--- config.mk ---
export PLATFORM = asap7
export DESIGN_NAME = cordic_ci_master
export DESIGN_NICKNAME = d
export VERILOG_FILES = /design/src/rtl/cordic_ci_master.sv
export SDC_FILE = /design/constraint.sdc
export NUM_CORES = 1
export LEC_CHECK = 0
export ABC_AREA = 1
export BUFFER_PORTS_ARGS = -buffer_cell BUFx2_ASAP7_75t_R
export CORE_AREA = 1.5 1.5 16.8 17
export CORNER = WC
export DETAILED_ROUTE_END_ITERATION = 12
export DIE_AREA = 0 0 18.3 18.5
export GPL_TIMING_DRIVEN = 1
export MAX_ROUTING_LAYER = M5
export PLACE_DENSITY = 0.78
export SYNTH_ARGS = -nofsm -noshare
export SYNTH_HDL_FRONTEND = slang
export SYNTH_SLANG_ARGS = --single-unit
--- constraint.sdc ---
# times in ps, capacitances in fF
create_clock -name clk -period 747 [get_ports clk]
set_input_delay 74.7 -clock clk [delete_from_list [all_inputs] [get_ports clk]]
set_output_delay 74.7 -clock clk [all_outputs]
set_load 2 [all_outputs]
--- src/rtl/cordic_ci_master.sv ---
`default_nettype none
// +----------------------------------------------------------------------------+
// | Module      : cordic_ci_master                                             |
// | Description : Queues IEEE-754 single-precision angles and feeds them one   |
// |               at a time to a multicycle CORDIC custom-instruction unit,    |
// |               returning each float result over a valid/ready port in       |
// |               operand order.                                               |
// | Ports       : clk, reset (async, active-low), clk_en (global freeze)       |
// |               op_valid/op_ready/op_data      - operand input stream        |
// |               ci_clk_en/ci_start/ci_dataa    - custom-instruction drive    |
// |               ci_done/ci_result              - custom-instruction return   |
// |               res_valid/res_ready/res_data/res_timeout - result stream     |
// |               busy                           - activity indicator          |
// | Options     : define CI_TIMEOUT_EN to abort a WAIT that lasts              |
// |               TIMEOUT_CYCLES cycles, returning quiet NaN with res_timeout. |
// | Revision    : 1.0 - initial release                                        |
// +----------------------------------------------------------------------------+
module cordic_ci_master #(
   parameter int DEPTH          = 4,
   parameter int TIMEOUT_CYCLES = 64
) (
   input  logic        clk,
   input  logic        reset,
   input  logic        clk_en,
   input  logic        op_valid,
   output logic        op_ready,
   input  logic [31:0] op_data,
   output logic        ci_clk_en,
   output logic        ci_start,
   output logic [31:0] ci_dataa,
   input  logic        ci_done,
   input  logic [31:0] ci_result,
   output logic        res_valid,
   input  logic        res_ready,
   output logic [31:0] res_data,
   output logic        res_timeout,
   output logic        busy
);

   localparam int               PTR_W      = $clog2(DEPTH);
   localparam int               CNT_W      = $clog2(DEPTH) + 1;
   localparam logic [CNT_W-1:0] FULL_COUNT = CNT_W'(DEPTH);
   localparam logic [31:0]      QNAN       = 32'h7FC0_0000;

   localparam logic [1:0] ST_IDLE  = 2'd0;
   localparam logic [1:0] ST_ISSUE = 2'd1;
   localparam logic [1:0] ST_WAIT  = 2'd2;
   localparam logic [1:0] ST_HOLD  = 2'd3;

   if (DEPTH < 2 || DEPTH > 16 || (DEPTH & (DEPTH - 1)) != 0) begin : g_bad_depth
      $error("cordic_ci_master: DEPTH must be a power of two in 2..16");
   end
   if (TIMEOUT_CYCLES < 1) begin : g_bad_timeout
      $error("cordic_ci_master: TIMEOUT_CYCLES must be at least 1");
   end

   logic [1:0]       state;
   logic [1:0]       state_nxt;
   logic [31:0]      mem [DEPTH];
   logic [PTR_W-1:0] wr_ptr;
   logic [PTR_W-1:0] rd_ptr;
   logic [CNT_W-1:0] count;
   logic             not_empty;
   logic             push;
   logic             pop;
   logic             capture;
   logic             load_dataa;
   logic             timeout_hit;

   assign ci_clk_en = clk_en;
   assign not_empty = (count != '0);

   // ---------------------------------------------------------------- FSM
   always_ff @(posedge clk or negedge reset) begin
      if (!reset) begin
         state <= ST_IDLE;
      end else if (clk_en) begin
         state <= state_nxt;
      end
   end

   always_comb begin
      state_nxt = state;
      case (state)
         ST_IDLE:  if (not_empty) state_nxt = ST_ISSUE;
         // A unit that answers in the issue cycle skips WAIT entirely.
         ST_ISSUE: state_nxt = ci_done ? ST_HOLD : ST_WAIT;
         ST_WAIT:  if (ci_done || timeout_hit) state_nxt = ST_HOLD;
         // The head was already popped on capture, so count reflects what
         // is still waiting to be issued.
         ST_HOLD:  if (res_ready) state_nxt = not_empty ? ST_ISSUE : ST_IDLE;
         default:  state_nxt = ST_IDLE;
      endcase
   end

   always_comb begin
      ci_start   = (state == ST_ISSUE);
      res_valid  = (state == ST_HOLD);
      busy       = (state != ST_IDLE) || not_empty;
      op_ready   = (count != FULL_COUNT);
      push       = op_valid && op_ready;
      capture    = ((state == ST_ISSUE) && ci_done) ||
                   ((state == ST_WAIT) && (ci_done || timeout_hit));
      pop        = capture;
      load_dataa = (state_nxt == ST_ISSUE) && (state != ST_ISSUE);
   end

   // ------------------------------------------------------ operand queue
   always_ff @(posedge clk) begin
      if (clk_en && push) begin
         mem[wr_ptr] <= op_data;
      end
   end

   always_ff @(posedge clk or negedge reset) begin
      if (!reset) begin
         wr_ptr      <= '0;
         rd_ptr      <= '0;
         count       <= '0;
         ci_dataa    <= '0;
         res_data    <= '0;
         res_timeout <= 1'b0;
      end else if (clk_en) begin
         if (push) wr_ptr <= wr_ptr + 1'b1;
         if (pop)  rd_ptr <= rd_ptr + 1'b1;
         if (push && !pop) begin
            count <= count + 1'b1;
         end else if (pop && !push) begin
            count <= count - 1'b1;
         end
         // ci_dataa is only loaded on entry to ISSUE, so it stays put
         // for the whole time the unit is working on it.
         if (load_dataa) begin
            ci_dataa <= mem[rd_ptr];
         end
         if (capture) begin
            res_data    <= timeout_hit ? QNAN : ci_result;
            res_timeout <= timeout_hit;
         end else if ((state == ST_HOLD) && res_ready) begin
            res_timeout <= 1'b0;
         end
      end
   end

   // ------------------------------------------------------ WAIT timeout
`ifdef CI_TIMEOUT_EN
   localparam int              TMO_W    = $clog2(TIMEOUT_CYCLES + 1);
   localparam logic [TMO_W-1:0] TMO_LAST = TMO_W'(TIMEOUT_CYCLES - 1);

   logic [TMO_W-1:0] tmo_cnt;

   // The counter holds the number of completed WAIT cycles; the abort
   // fires in the WAIT cycle that would make it reach TIMEOUT_CYCLES.
   assign timeout_hit = (state == ST_WAIT) && !ci_done && (tmo_cnt == TMO_LAST);

   always_ff @(posedge clk or negedge reset) begin
      if (!reset) begin
         tmo_cnt <= '0;
      end else if (clk_en) begin
         if (state == ST_ISSUE) begin
            tmo_cnt <= '0;
         end else if ((state == ST_WAIT) && !ci_done) begin
            tmo_cnt <= tmo_cnt + 1'b1;
         end
      end
   end
`else
   assign timeout_hit = 1'b0;
`endif

endmodule
`default_nettype wire

==> metrics.txt, run 1 <==
status=complete, no violations; nature of the critical path endpoint=register; DP Area=146 um^2; synth unique cells=24; Syn Std Cell Area=135 um^2; I/O pins=140; crit-path cells=NAND2x2 > OAI21x1 > NOR2x2 > NAND2x2 > NOR2x2 > BUFx5 > NAND2x1 > OAI21x1; H-Tree Depth=1; Power Density=8190 mW/mm^2; Worst-Skew Late Latency=137 ps; clk slew on worst S/H paths=23 ps; routability cong.=0.562; Die Area=339 um^2; Mapped Cells=951; fmax=1830 MHz; via count=9058; Worst Path Buf+Inv=1; max-slew violations=0; CTS buffer count=24; Largest delay share family, worst path=simple AND/OR/NAND/NOR gates; Layout Cells excl Fill=1332; Leak=1610 nW; Post-CTS Setup Inserts=0; DRT iter0 DRCs=162; Max stage delay on crit path=111 ps; final instance area=158 um^2; chip height=18.5 um; Worst Setup Start Kind=register; ANT cells=0; final core utilization=0.682; Synth async-reset ratio=0.363; slowest CP cell=NOR2x2; Layout Nets=1272; final setup TNS=0 ps; data required time of the critical path=856 ps; post-DR wirelength/cell=1.92 um; Core ar.=231 um^2; initial cell density of the core=0.583; DRC=0; commonest non-fill, non-tap cell in the layout=BUFx2; largest net degree at the start of global routing=65; final worst-path cycle share=0.733; M2 Wirelength=1010 um; Pwr Total=1.29 mW; placed cell count=1218; sequential area share after synthesis=0.482; most frequent cells in the layout=216 x BUFx2, 201 x OAI21x1, 161 x AO21x1, 137 x NAND2x1, 128 x DFFHQNx1; clk_skew=10.6 ps; I/O Buffers=138; Syn-to-layout area delta=17.0%; CTS Root Cell=BUFx4; Slew headroom=0.216; CTS max path bufs=3; Std-Cell Rows=56; crit-path max FO=28; Final setup viols=0; Setup Crit Path Kind=register to register; Main synth FF type=DFFHQNx1; Die W=18.3 um; Final ANT Viol Nets=0; DP HPWL=1710 um; first-pass GRT wire length=4200 um; worst slew pin tran=251 ps; RSZ-0062 raised after global routing=no; share of post-route cells with drive strength above 1=0.261; M3 WL post-DR=1200 um; CTS tree=built; cell taking the most area after synthesis=DFFHQNx1; min Tclk post-route=548 ps; Synth top area share=0.277; drt pass-1 iters=3; CP arrival=656 ps; vias per cell=6.80; yosys warns=1; M4 wire length=258 um; Yosys reg bits=201; gr ovfl total=0; Fin. Hold Viols=0; Synth area leaders=DFFHQNx1 28%, DFFASRHQNx1 21%, OAI21x1 17%; vias in the first global route=8317; overall routing resource usage=0.120; Max Cap Violations=0; Worst VDD drop=3.58 mV; clk sinks=201; Syn Area/Cell=0.142 um^2; detailed-route wire length=2550 um; hold crit path type=primary input to register
stage by stage:
step / worst slack [ps] / hold slack, ps
floorplan: 324 / 46.5
global placement: 209 / 74.3
detailed placement: 201 / 75.3
CTS: 195 / 3.05
global route: 172 / 0.268
finish: 199 / 8.93
state kept, by name, summed over array words and instances (netlist names):
name,cells
ci_dataa,32
wr_ptr,2
res_data,32
state,2
count,3
mem,128
rd_ptr,2
Yosys cell counts (4+ instances only):
cell type,instances
INVx1,82
DFFASRHQNx1,73
OAI21x1,201
DFFHQNx1,128
NOR2x2,4
BUFx3,10
AOI21x1,5
NOR2x1,7
AND2x2,34
BUFx12f,6
AND3x1,34
NAND2x1,137
AO21x1,161
XOR2x2,6
BUFx2,46
BUFx6f,6
report_power, final:
| group | switching (mW) | internal, mW | total, mW |
|---|---|---|---|
| Sequential | 0.0789 | 0.470 | 0.549 |
| Clock | 0.0842 | 0.127 | 0.211 |
| Combinational | 0.278 | 0.252 | 0.531 |
| Total | 0.441 | 0.849 | 1.29 |
layout make-up:
cell class	instances	area, um^2
inverters	82	3.63
repair buffers	224	16.9
tie cells	74	3.24
flip-flops and latches	201	65.0
clock buffers	44	6.55
multi-input cells	595	59.0
fillers	1233	73.4
well taps	112	3.27
kinds of logic after synthesis:
kind of cell	Yosys count	synth area share
buffers and inverters	153	0.0788
other	2	0.000649
and+or+nand+nor	222	0.148
DFF	201	0.482
xor gates and xnor gates	6	0.00714
AOI/OAI and AO/OA	367	0.283
path summary, 6_finish.rpt:
path,startpoint,slack (ps),depth (start not counted),endpoint
worst min register to register,mem[2][13]$_DFFE_PP_,75,1,mem[2][13]$_DFFE_PP_
min in group asynchronous,reset,12,4,ci_dataa[8]$_DFFE_PN0P_
worst max-delay path,count[0]$_DFFE_PN0P_,199,8,mem[1][7]$_DFFE_PP_
max in group asynchronous,reset,650,4,res_data[23]$_DFFE_PN0P_
worst max register to register,count[0]$_DFFE_PN0P_,199,8,mem[1][7]$_DFFE_PP_
worst min-delay path,op_data[1],9,4,mem[0][1]$_DFFE_PP_
repair_timing:
| item | 4_1_cts | 5_1_grt |
|---|---|---|
| setup endpoints to repair | 0 | 0 |
| hold buffers | 69 | 1 |
| endpoints found under the hold margin | 197 | 1 |
per-layer routing:
layer	global-route usage	part of all wire	up-vias
M7	-	0	-
M6	-	0	0
M5	0.0217	0.034	0
M4	0.0189	0.10	82
M3	0.182	0.47	527
M2	0.225	0.39	4904
M1	-	-	3545
worst min-delay path, stage by stage:
cell and delay [ps]:
BUFx2 23, BUFx2 34, NAND2x1 22, OAI21x1 13
(Power assumes the default switching activity.)
==> inputs of run 2 (changes only) <==
==> config.mk (replaced) <==
export PLATFORM = asap7
export DESIGN_NAME = cordic_ci_master
export DESIGN_NICKNAME = d
export VERILOG_FILES = /design/src/rtl/cordic_ci_master.sv
export SDC_FILE = /design/constraint.sdc
export NUM_CORES = 1
export LEC_CHECK = 0
export ABC_AREA = 0
export BUFFER_PORTS_ARGS = -buffer_cell BUFx2_ASAP7_75t_R
export CORE_AREA = 1.5 1.5 16.9 17.1
export CORNER = WC
export DETAILED_ROUTE_END_ITERATION = 12
export DIE_AREA = 0 0 18.4 18.6
export GPL_TIMING_DRIVEN = 1
export MAX_ROUTING_LAYER = M5
export PLACE_DENSITY = 0.77
export SYNTH_ARGS = -nofsm -noshare
export SYNTH_HDL_FRONTEND = slang
export SYNTH_SLANG_ARGS = --single-unit
==> constraint.sdc (replaced) <==
# times in ps, capacitances in fF
create_clock -name clk -period 554 [get_ports clk]
set_input_delay 55.4 -clock clk [delete_from_list [all_inputs] [get_ports clk]]
set_output_delay 55.4 -clock clk [all_outputs]
set_load 2 [all_outputs]
==> run 2 against run 1 <==
Net effect: combinational power increased by 55%; sequential share of layout area decreased by 1.3 points; final area increased by 3.2%; hold slack got worse by 2.7 ps; sequential power increased by 41%; synthesized area decreased by 0.31%; critical endpoint is now res_data[18]$_DFFE_PN0P_; largest power group is now combinational cells.
==> metrics.txt, run 2 <==
status=complete, no violations; post-CTS resize count=0; Worst Setup Start Kind=register; Most flops, register=mem; CTS tree=built; Max Cap Violations=0 (unchanged); final worst-path cycle share=0.924 (+0.191); Post-CTS Setup Inserts=0 (unchanged); Worst VDD drop=4.64 mV (+30%); Std-Cell Rows=57 (+1.8%); worst slew pin tran=210 ps (-40.7 ps); share of post-route cells with drive strength above 1=0.400 (+0.140); min Tclk post-route=512 ps (-35.7 ps); Syn-to-layout area delta=21.1%; DP Area=144 um^2 (-1.2%); Die W=18.4 um (+0.55%); simple-gate portion of the synthesized area=0.185 (+0.0369); Compound-Gate Fraction of Synth Area=0.225 (-0.0583); RSZ-0062 raised after global routing=no; overall routing resource usage=0.116 (-0.00358); Crit. Startpoint=state[1]$_DFFE_PN0P_; pre-CTS WS=83.6 ps (-118 ps); Setup Crit Path Kind=register to register; first-pass GRT wire length=4180 um (-0.52%); Synth top area share=0.278 (+0.000872); sequential area share after synthesis=0.484 (+0.00152); vias per cell=6.33 (-6.9%); initial cell density of the core=0.569 (-0.0140); DRT iter0 DRCs=188 (+16%); Synth async-reset ratio=0.363 (unchanged); Mapped Cells=972 (+2.2%); clk slew on worst S/H paths=23 ps (about the same); most frequent cells in the layout=315 x BUFx2, 163 x NOR2x1, 141 x AO21x1, 128 x DFFHQNx1, 108 x INVx1; dominant combinational cell family by area after synthesis=compound AO/OA/AOI/OAI gates; Final ANT Viol Nets=0 (unchanged); max-slew violations=0 (unchanged); Reg area=65.0 um^2 (unchanged); data required time of the critical path=681 ps (-174 ps); largest net degree at the start of global routing=65 (unchanged); drt pass-1 iters=4 (+1); adder-cell share of the synthesized area=0 (unchanged); Die Area=342 um^2 (+1.1%); CP arrival=639 ps (-17 ps); r2r startpoint=state[1]$_DFFE_PN0P_; Power Density=11500 mW/mm^2 (+41%); Syn Area/Cell=0.138 um^2 (-2.5%); ANT cells=0 (unchanged); hold path start=clk_en; yosys warns=1 (unchanged); Worst Hold Depth=4 (unchanged); H-Tree Depth=1 (unchanged); Slew headroom=0.343 (+0.127); top flop regs=mem (128), ci_dataa (32), res_data (32); hold crit path type=primary input to register; gr ovfl total=0 (unchanged); post-DR wirelength/cell=1.76 um (-8.1%); nature of the critical path endpoint=register; flop2flop setup slack=42 ps (-157 ps); crit-path max FO=18 (-36%); final setup TNS=0 ps (unchanged); fmax=1950 MHz (+7.0%); commonest non-fill, non-tap cell in the layout=BUFx2; Core ar.=236 um^2 (+2.1%); Yosys reg bits=201 (unchanged); final instance area=163 um^2 (+3.2%); I/O pins=140 (unchanged); clk_skew=9.72 ps (-0.897 ps); routability cong.=0.565 (+0.48%); Final setup viols=0 (unchanged); max reg flops=128 (unchanged); count leader, synth=NOR2x1; chip height=18.6 um (+0.54%); Fin. Hold Viols=0 (unchanged); clk sinks=201 (unchanged); Worst Reg-to-Reg Cells=6 (-2); Syn Std Cell Area=134 um^2 (-0.31%); CTS Root Cell=BUFx4; Main synth FF type=DFFHQNx1; detailed-route wire length=2560 um (+0.20%); CTS max path bufs=3 (unchanged); Layout Nets=1391 (+9.4%); Post-synth top cells=163 x NOR2x1, 141 x AO21x1, 128 x DFFHQNx1; DRC=0 (unchanged); DP HPWL=1530 um (-10%); vias in the first global route=8651 (+4.0%); Leak=1670 nW (+4.2%); CTS buffer count=24 (unchanged); I/O Buffers=138 (unchanged); WHS=6.26 ps (-2.68 ps); Hold Buf Count CTS=156 (+130%); Multi-input gate area=56.0 um^2 (-5.2%); fin worst setup slack=41.8 ps (-157 ps); cell taking the most area after synthesis=DFFHQNx1; Worst-Skew Late Latency=136 ps (-2 ps); XOR/XNOR share of the synthesized area=0.00716 (+0.0000225); Synth area leaders=DFFHQNx1 28%, DFFASRHQNx1 21%, NOR2x1 11%; via count=9200 (+1.6%); Fill cells=1215 (-1.5%); synth unique cells=34 (+42%); Pwr Total=1.88 mW (+45%)
[run 2: worst paths after layout]
kind,endpoint
hold reg to reg,ci_dataa[28]$_DFFE_PN0P_
setup / recovery,res_data[18]$_DFFE_PN0P_
min in group asynchronous,ci_dataa[29]$_DFFE_PN0P_
setup reg to reg,res_data[18]$_DFFE_PN0P_
hold / removal,count[2]$_DFFE_PN0P_
max in group asynchronous,ci_dataa[13]$_DFFE_PN0P_
[run 2: worst max-delay path, stage by stage, from the launching register on]
cell and delay, ps:
DFFASRHQNx1 127, XOR2x2 72, AND3x1 109, BUFx5 92, NOR2x1 27, AO21x1 37
BUFx2 31
[run 2: stage by stage]
step                 util  cells
floorplan               -   1044
global placement    0.611   1243
detailed placement  0.611   1243
CTS                 0.686   1443
global route        0.689   1453
finish              0.689   1453
[run 2: area by class of cell]
type,instances,share of cell area
tie,74,0.0199
timing repair buffer,319,0.146
tap,114,0.0204
sequential,201,0.400
inverter,110,0.0299
clock buffer,44,0.0393
multi-input combinational,591,0.344
[run 2: where the power goes]
group	internal, mW	switching [mW]	leakage, nW	total [mW]
combinational	0.459	0.362	982	0.822
sequential	0.641	0.133	574	0.775
clock	0.165	0.114	115	0.279
total	1.27	0.609	1670	1.88
[run 2: logic make-up after synthesis]
| kind of cell | Yosys count |
|---|---|
| DFF | 201 |
| other | 2 |
| buffers and inverters | 178 |
| AOI/OAI and AO/OA | 303 |
| xor gates and xnor gates | 6 |
| and+or+nand+nor | 282 |
[run 2: routing by layer]
layer  GRT usage  part of all wire  routed length [um]
M2         0.212              0.40                1010
M3         0.183              0.48                1240
M5        0.0199             0.033                  84
M6             -                 0                   0
M7             -                 0                   0
M4        0.0191             0.086                 219
==> inputs of run 3 (changes only) <==
--- a/config.mk
+++ b/config.mk
@@ -7,13 +7,15 @@
 export LEC_CHECK = 0
 export ABC_AREA = 0
 export BUFFER_PORTS_ARGS = -buffer_cell BUFx2_ASAP7_75t_R
-export CORE_AREA = 1.5 1.5 16.9 17.1
+export CELL_PAD_IN_SITES_DETAIL_PLACEMENT = 0
+export CELL_PAD_IN_SITES_GLOBAL_PLACEMENT = 1
+export CORE_AREA = 1.5 1.5 18.6 18.8
 export CORNER = WC
 export DETAILED_ROUTE_END_ITERATION = 12
-export DIE_AREA = 0 0 18.4 18.6
+export DIE_AREA = 0 0 20.1 20.3
 export GPL_TIMING_DRIVEN = 1
 export MAX_ROUTING_LAYER = M5
-export PLACE_DENSITY = 0.77
+export PLACE_DENSITY = 0.78
 export SYNTH_ARGS = -nofsm -noshare
 export SYNTH_HDL_FRONTEND = slang
 export SYNTH_SLANG_ARGS = --single-unit
==> constraint.sdc (replaced) <==
# times in ps, capacitances in fF
create_clock -name clk -period 554 [get_ports clk]
set_input_delay 110.8 -clock clk [delete_from_list [all_inputs] [get_ports clk]]
set_output_delay 110.8 -clock clk [all_outputs]
set_load 2 [all_outputs]
==> run 3 against run 2 <==
Net effect: non-clock buffer count decreased by 127; count of clock-buffer cells in the layout decreased by 4; clock power is 4% lower; clock skew grew 0.69 ps; fmax fell by 3.0%.
==> metrics.txt, run 3 (synthesis results as in run 2) <==
nature of the critical path endpoint=primary output; fmax=1890 MHz (-3.0%); Fin. Hold Viols=0 (unchanged); ANT cells=0 (unchanged); final core utilization=0.529 (-0.160); clk sinks=201 (unchanged); CTS tree=built; Syn-to-layout area delta=14.3%; Max stage delay on crit path=137 ps (+10 ps); Crit. Startpoint=state[0]$_DFFE_PN0P_; Max Cap Violations=0 (unchanged); clk_skew=10.4 ps (+0.688 ps); first-pass GRT wire length=4000 um (-4.4%); DRC=0 (unchanged); fin worst setup slack=26.0 ps (-15.8 ps); Fill cells=1579 (+30%); Std-Cell Rows=63 (+11%); worst slew pin tran=248 ps (+37.5 ps); r2r startpoint=count[0]$_DFFE_PN0P_; Core ar.=290 um^2 (+23%); Leak=1550 nW (-7.5%); slowest CP cell=DFFASRHQNx1; max reg flops=128 (unchanged); Slew headroom=0.226 (-0.117); Worst VDD drop=4.05 mV (-13%); Setup Crit Path Kind=register to primary output; Final ANT Viol Nets=0 (unchanged); overall routing resource usage=0.0954 (-0.0207); status=complete, no violations; Die Area=408 um^2 (+19%); CTS Root Cell=BUFx4; pre-CTS WS=80.8 ps (-2.73 ps); chip height=20.3 um (+9.1%); Worst Setup Start Kind=register; Final setup viols=0 (unchanged); final setup TNS=0 ps (unchanged); vias in the first global route=7974 (-7.8%); flop2flop setup slack=68 ps (+27 ps); CP arrival=417 ps (-222 ps); final worst-path cycle share=0.953 (+0.0286); largest net degree at the start of global routing=65 (unchanged); top flop regs=mem (128), ci_dataa (32), res_data (32); Power Density=11900 mW/mm^2 (+3.3%); post-DR wirelength/cell=1.87 um (+6.0%); vias per cell=6.36 (+0.51%); CTS buffer count=25 (+4.2%); data required time of the critical path=443 ps (-238 ps); Pwr Total=1.83 mW (-2.5%); Layout Nets=1265 (-9.1%); initial cell density of the core=0.463 (-0.106); I/O Buffers=138 (unchanged); detailed-route wire length=2500 um (-2.4%); crit-path max FO=9 (-9); drt pass-1 iters=4 (unchanged); CTS max path bufs=3 (unchanged); gr ovfl total=0 (unchanged); I/O pins=140 (unchanged); routability cong.=0.568 (+0.62%); crit-path cells=AND5x1 > INVx1 > BUFx2; H-Tree Depth=1 (unchanged); Post-CTS Setup Inserts=0 (unchanged); hold crit path type=primary input to async pin; DP HPWL=1650 um (+7.4%); via count=8515 (-7.4%); Worst-Skew Late Latency=137 ps (about the same); share of post-route cells with drive strength above 1=0.336 (-0.0645); commonest non-fill, non-tap cell in the layout=BUFx2; DRT iter0 DRCs=172 (-8.5%); Die W=20.1 um (+9.2%); clk slew on worst S/H paths=24 ps (about the same); min Tclk post-route=528 ps (+15.8 ps); most frequent cells in the layout=182 x BUFx2, 163 x NOR2x1, 141 x AO21x1, 128 x DFFHQNx1, 110 x INVx1; RSZ-0062 raised after global routing=no; max-slew violations=0 (unchanged); Most flops, register=mem
[run 3: final timing paths]
| path | to | cells past startpoint |
|---|---|---|
| max | busy | 3 |
| min | count[0]$_DFFE_PN0P_ | 1 |
| max reg2reg | mem[3][14]$_DFFE_PP_ | 6 |
| min reg2reg | ci_dataa[23]$_DFFE_PN0P_ | 2 |
| max in group asynchronous | ci_dataa[13]$_DFFE_PN0P_ | 2 |
| min in group clk | mem[0][2]$_DFFE_PP_ | 2 |
[run 3: what timing repair did]
item	4_1_cts	5_1_grt
endpoints found under the hold margin	27	6
gates resized for setup	0	0
hold buffers	27	6
[run 3: worst max-delay path: cells and delay by family, from the launching register on]
kind,cells,cell delay (ps)
and+or+nand+nor,1,90
DFF,1,137
buffers and inverters,2,53
[run 3: cell type report]
| class | instances | area, um^2 | area share |
|---|---|---|---|
| sequential | 201 | 65.0 | 0.424 |
| multi-input combinational | 591 | 56.0 | 0.365 |
| timing repair buffer | 192 | 14.7 | 0.0956 |
| clock buffer | 40 | 5.80 | 0.0378 |
| inverter | 110 | 4.86 | 0.0316 |
| tap | 126 | 3.67 | 0.0239 |
| tie | 74 | 3.24 | 0.0211 |
| clock inverter | 4 | 0.233 | 0.00152 |
[run 3: per-stage QoR]
step	hold slack, ps	cells	cell area [um^2]
after floorplan	82.6	1044	137
after global placement	104	1261	145
after detailed placement	103	1261	145
after CTS	0.748	1332	153
after global routing	0.134	1338	153
final	4.46	1338	153
[run 3: per-layer routing]
metal | part of all wire | wire, um | global-route usage
M2 | 0.42 | 1060 | 0.177
M5 | 0.046 | 115 | 0.0220
M4 | 0.078 | 195 | 0.0181
M6 | 0 | 0 | -
M3 | 0.45 | 1130 | 0.141
M7 | 0 | 0 | -
[run 3: where the power goes]
part | total (mW) | internal [mW] | leakage [nW] | switching, mW
sequential | 0.776 | 0.642 | 574 | 0.134
clock | 0.267 | 0.152 | 107 | 0.116
combinational | 0.786 | 0.436 | 865 | 0.349
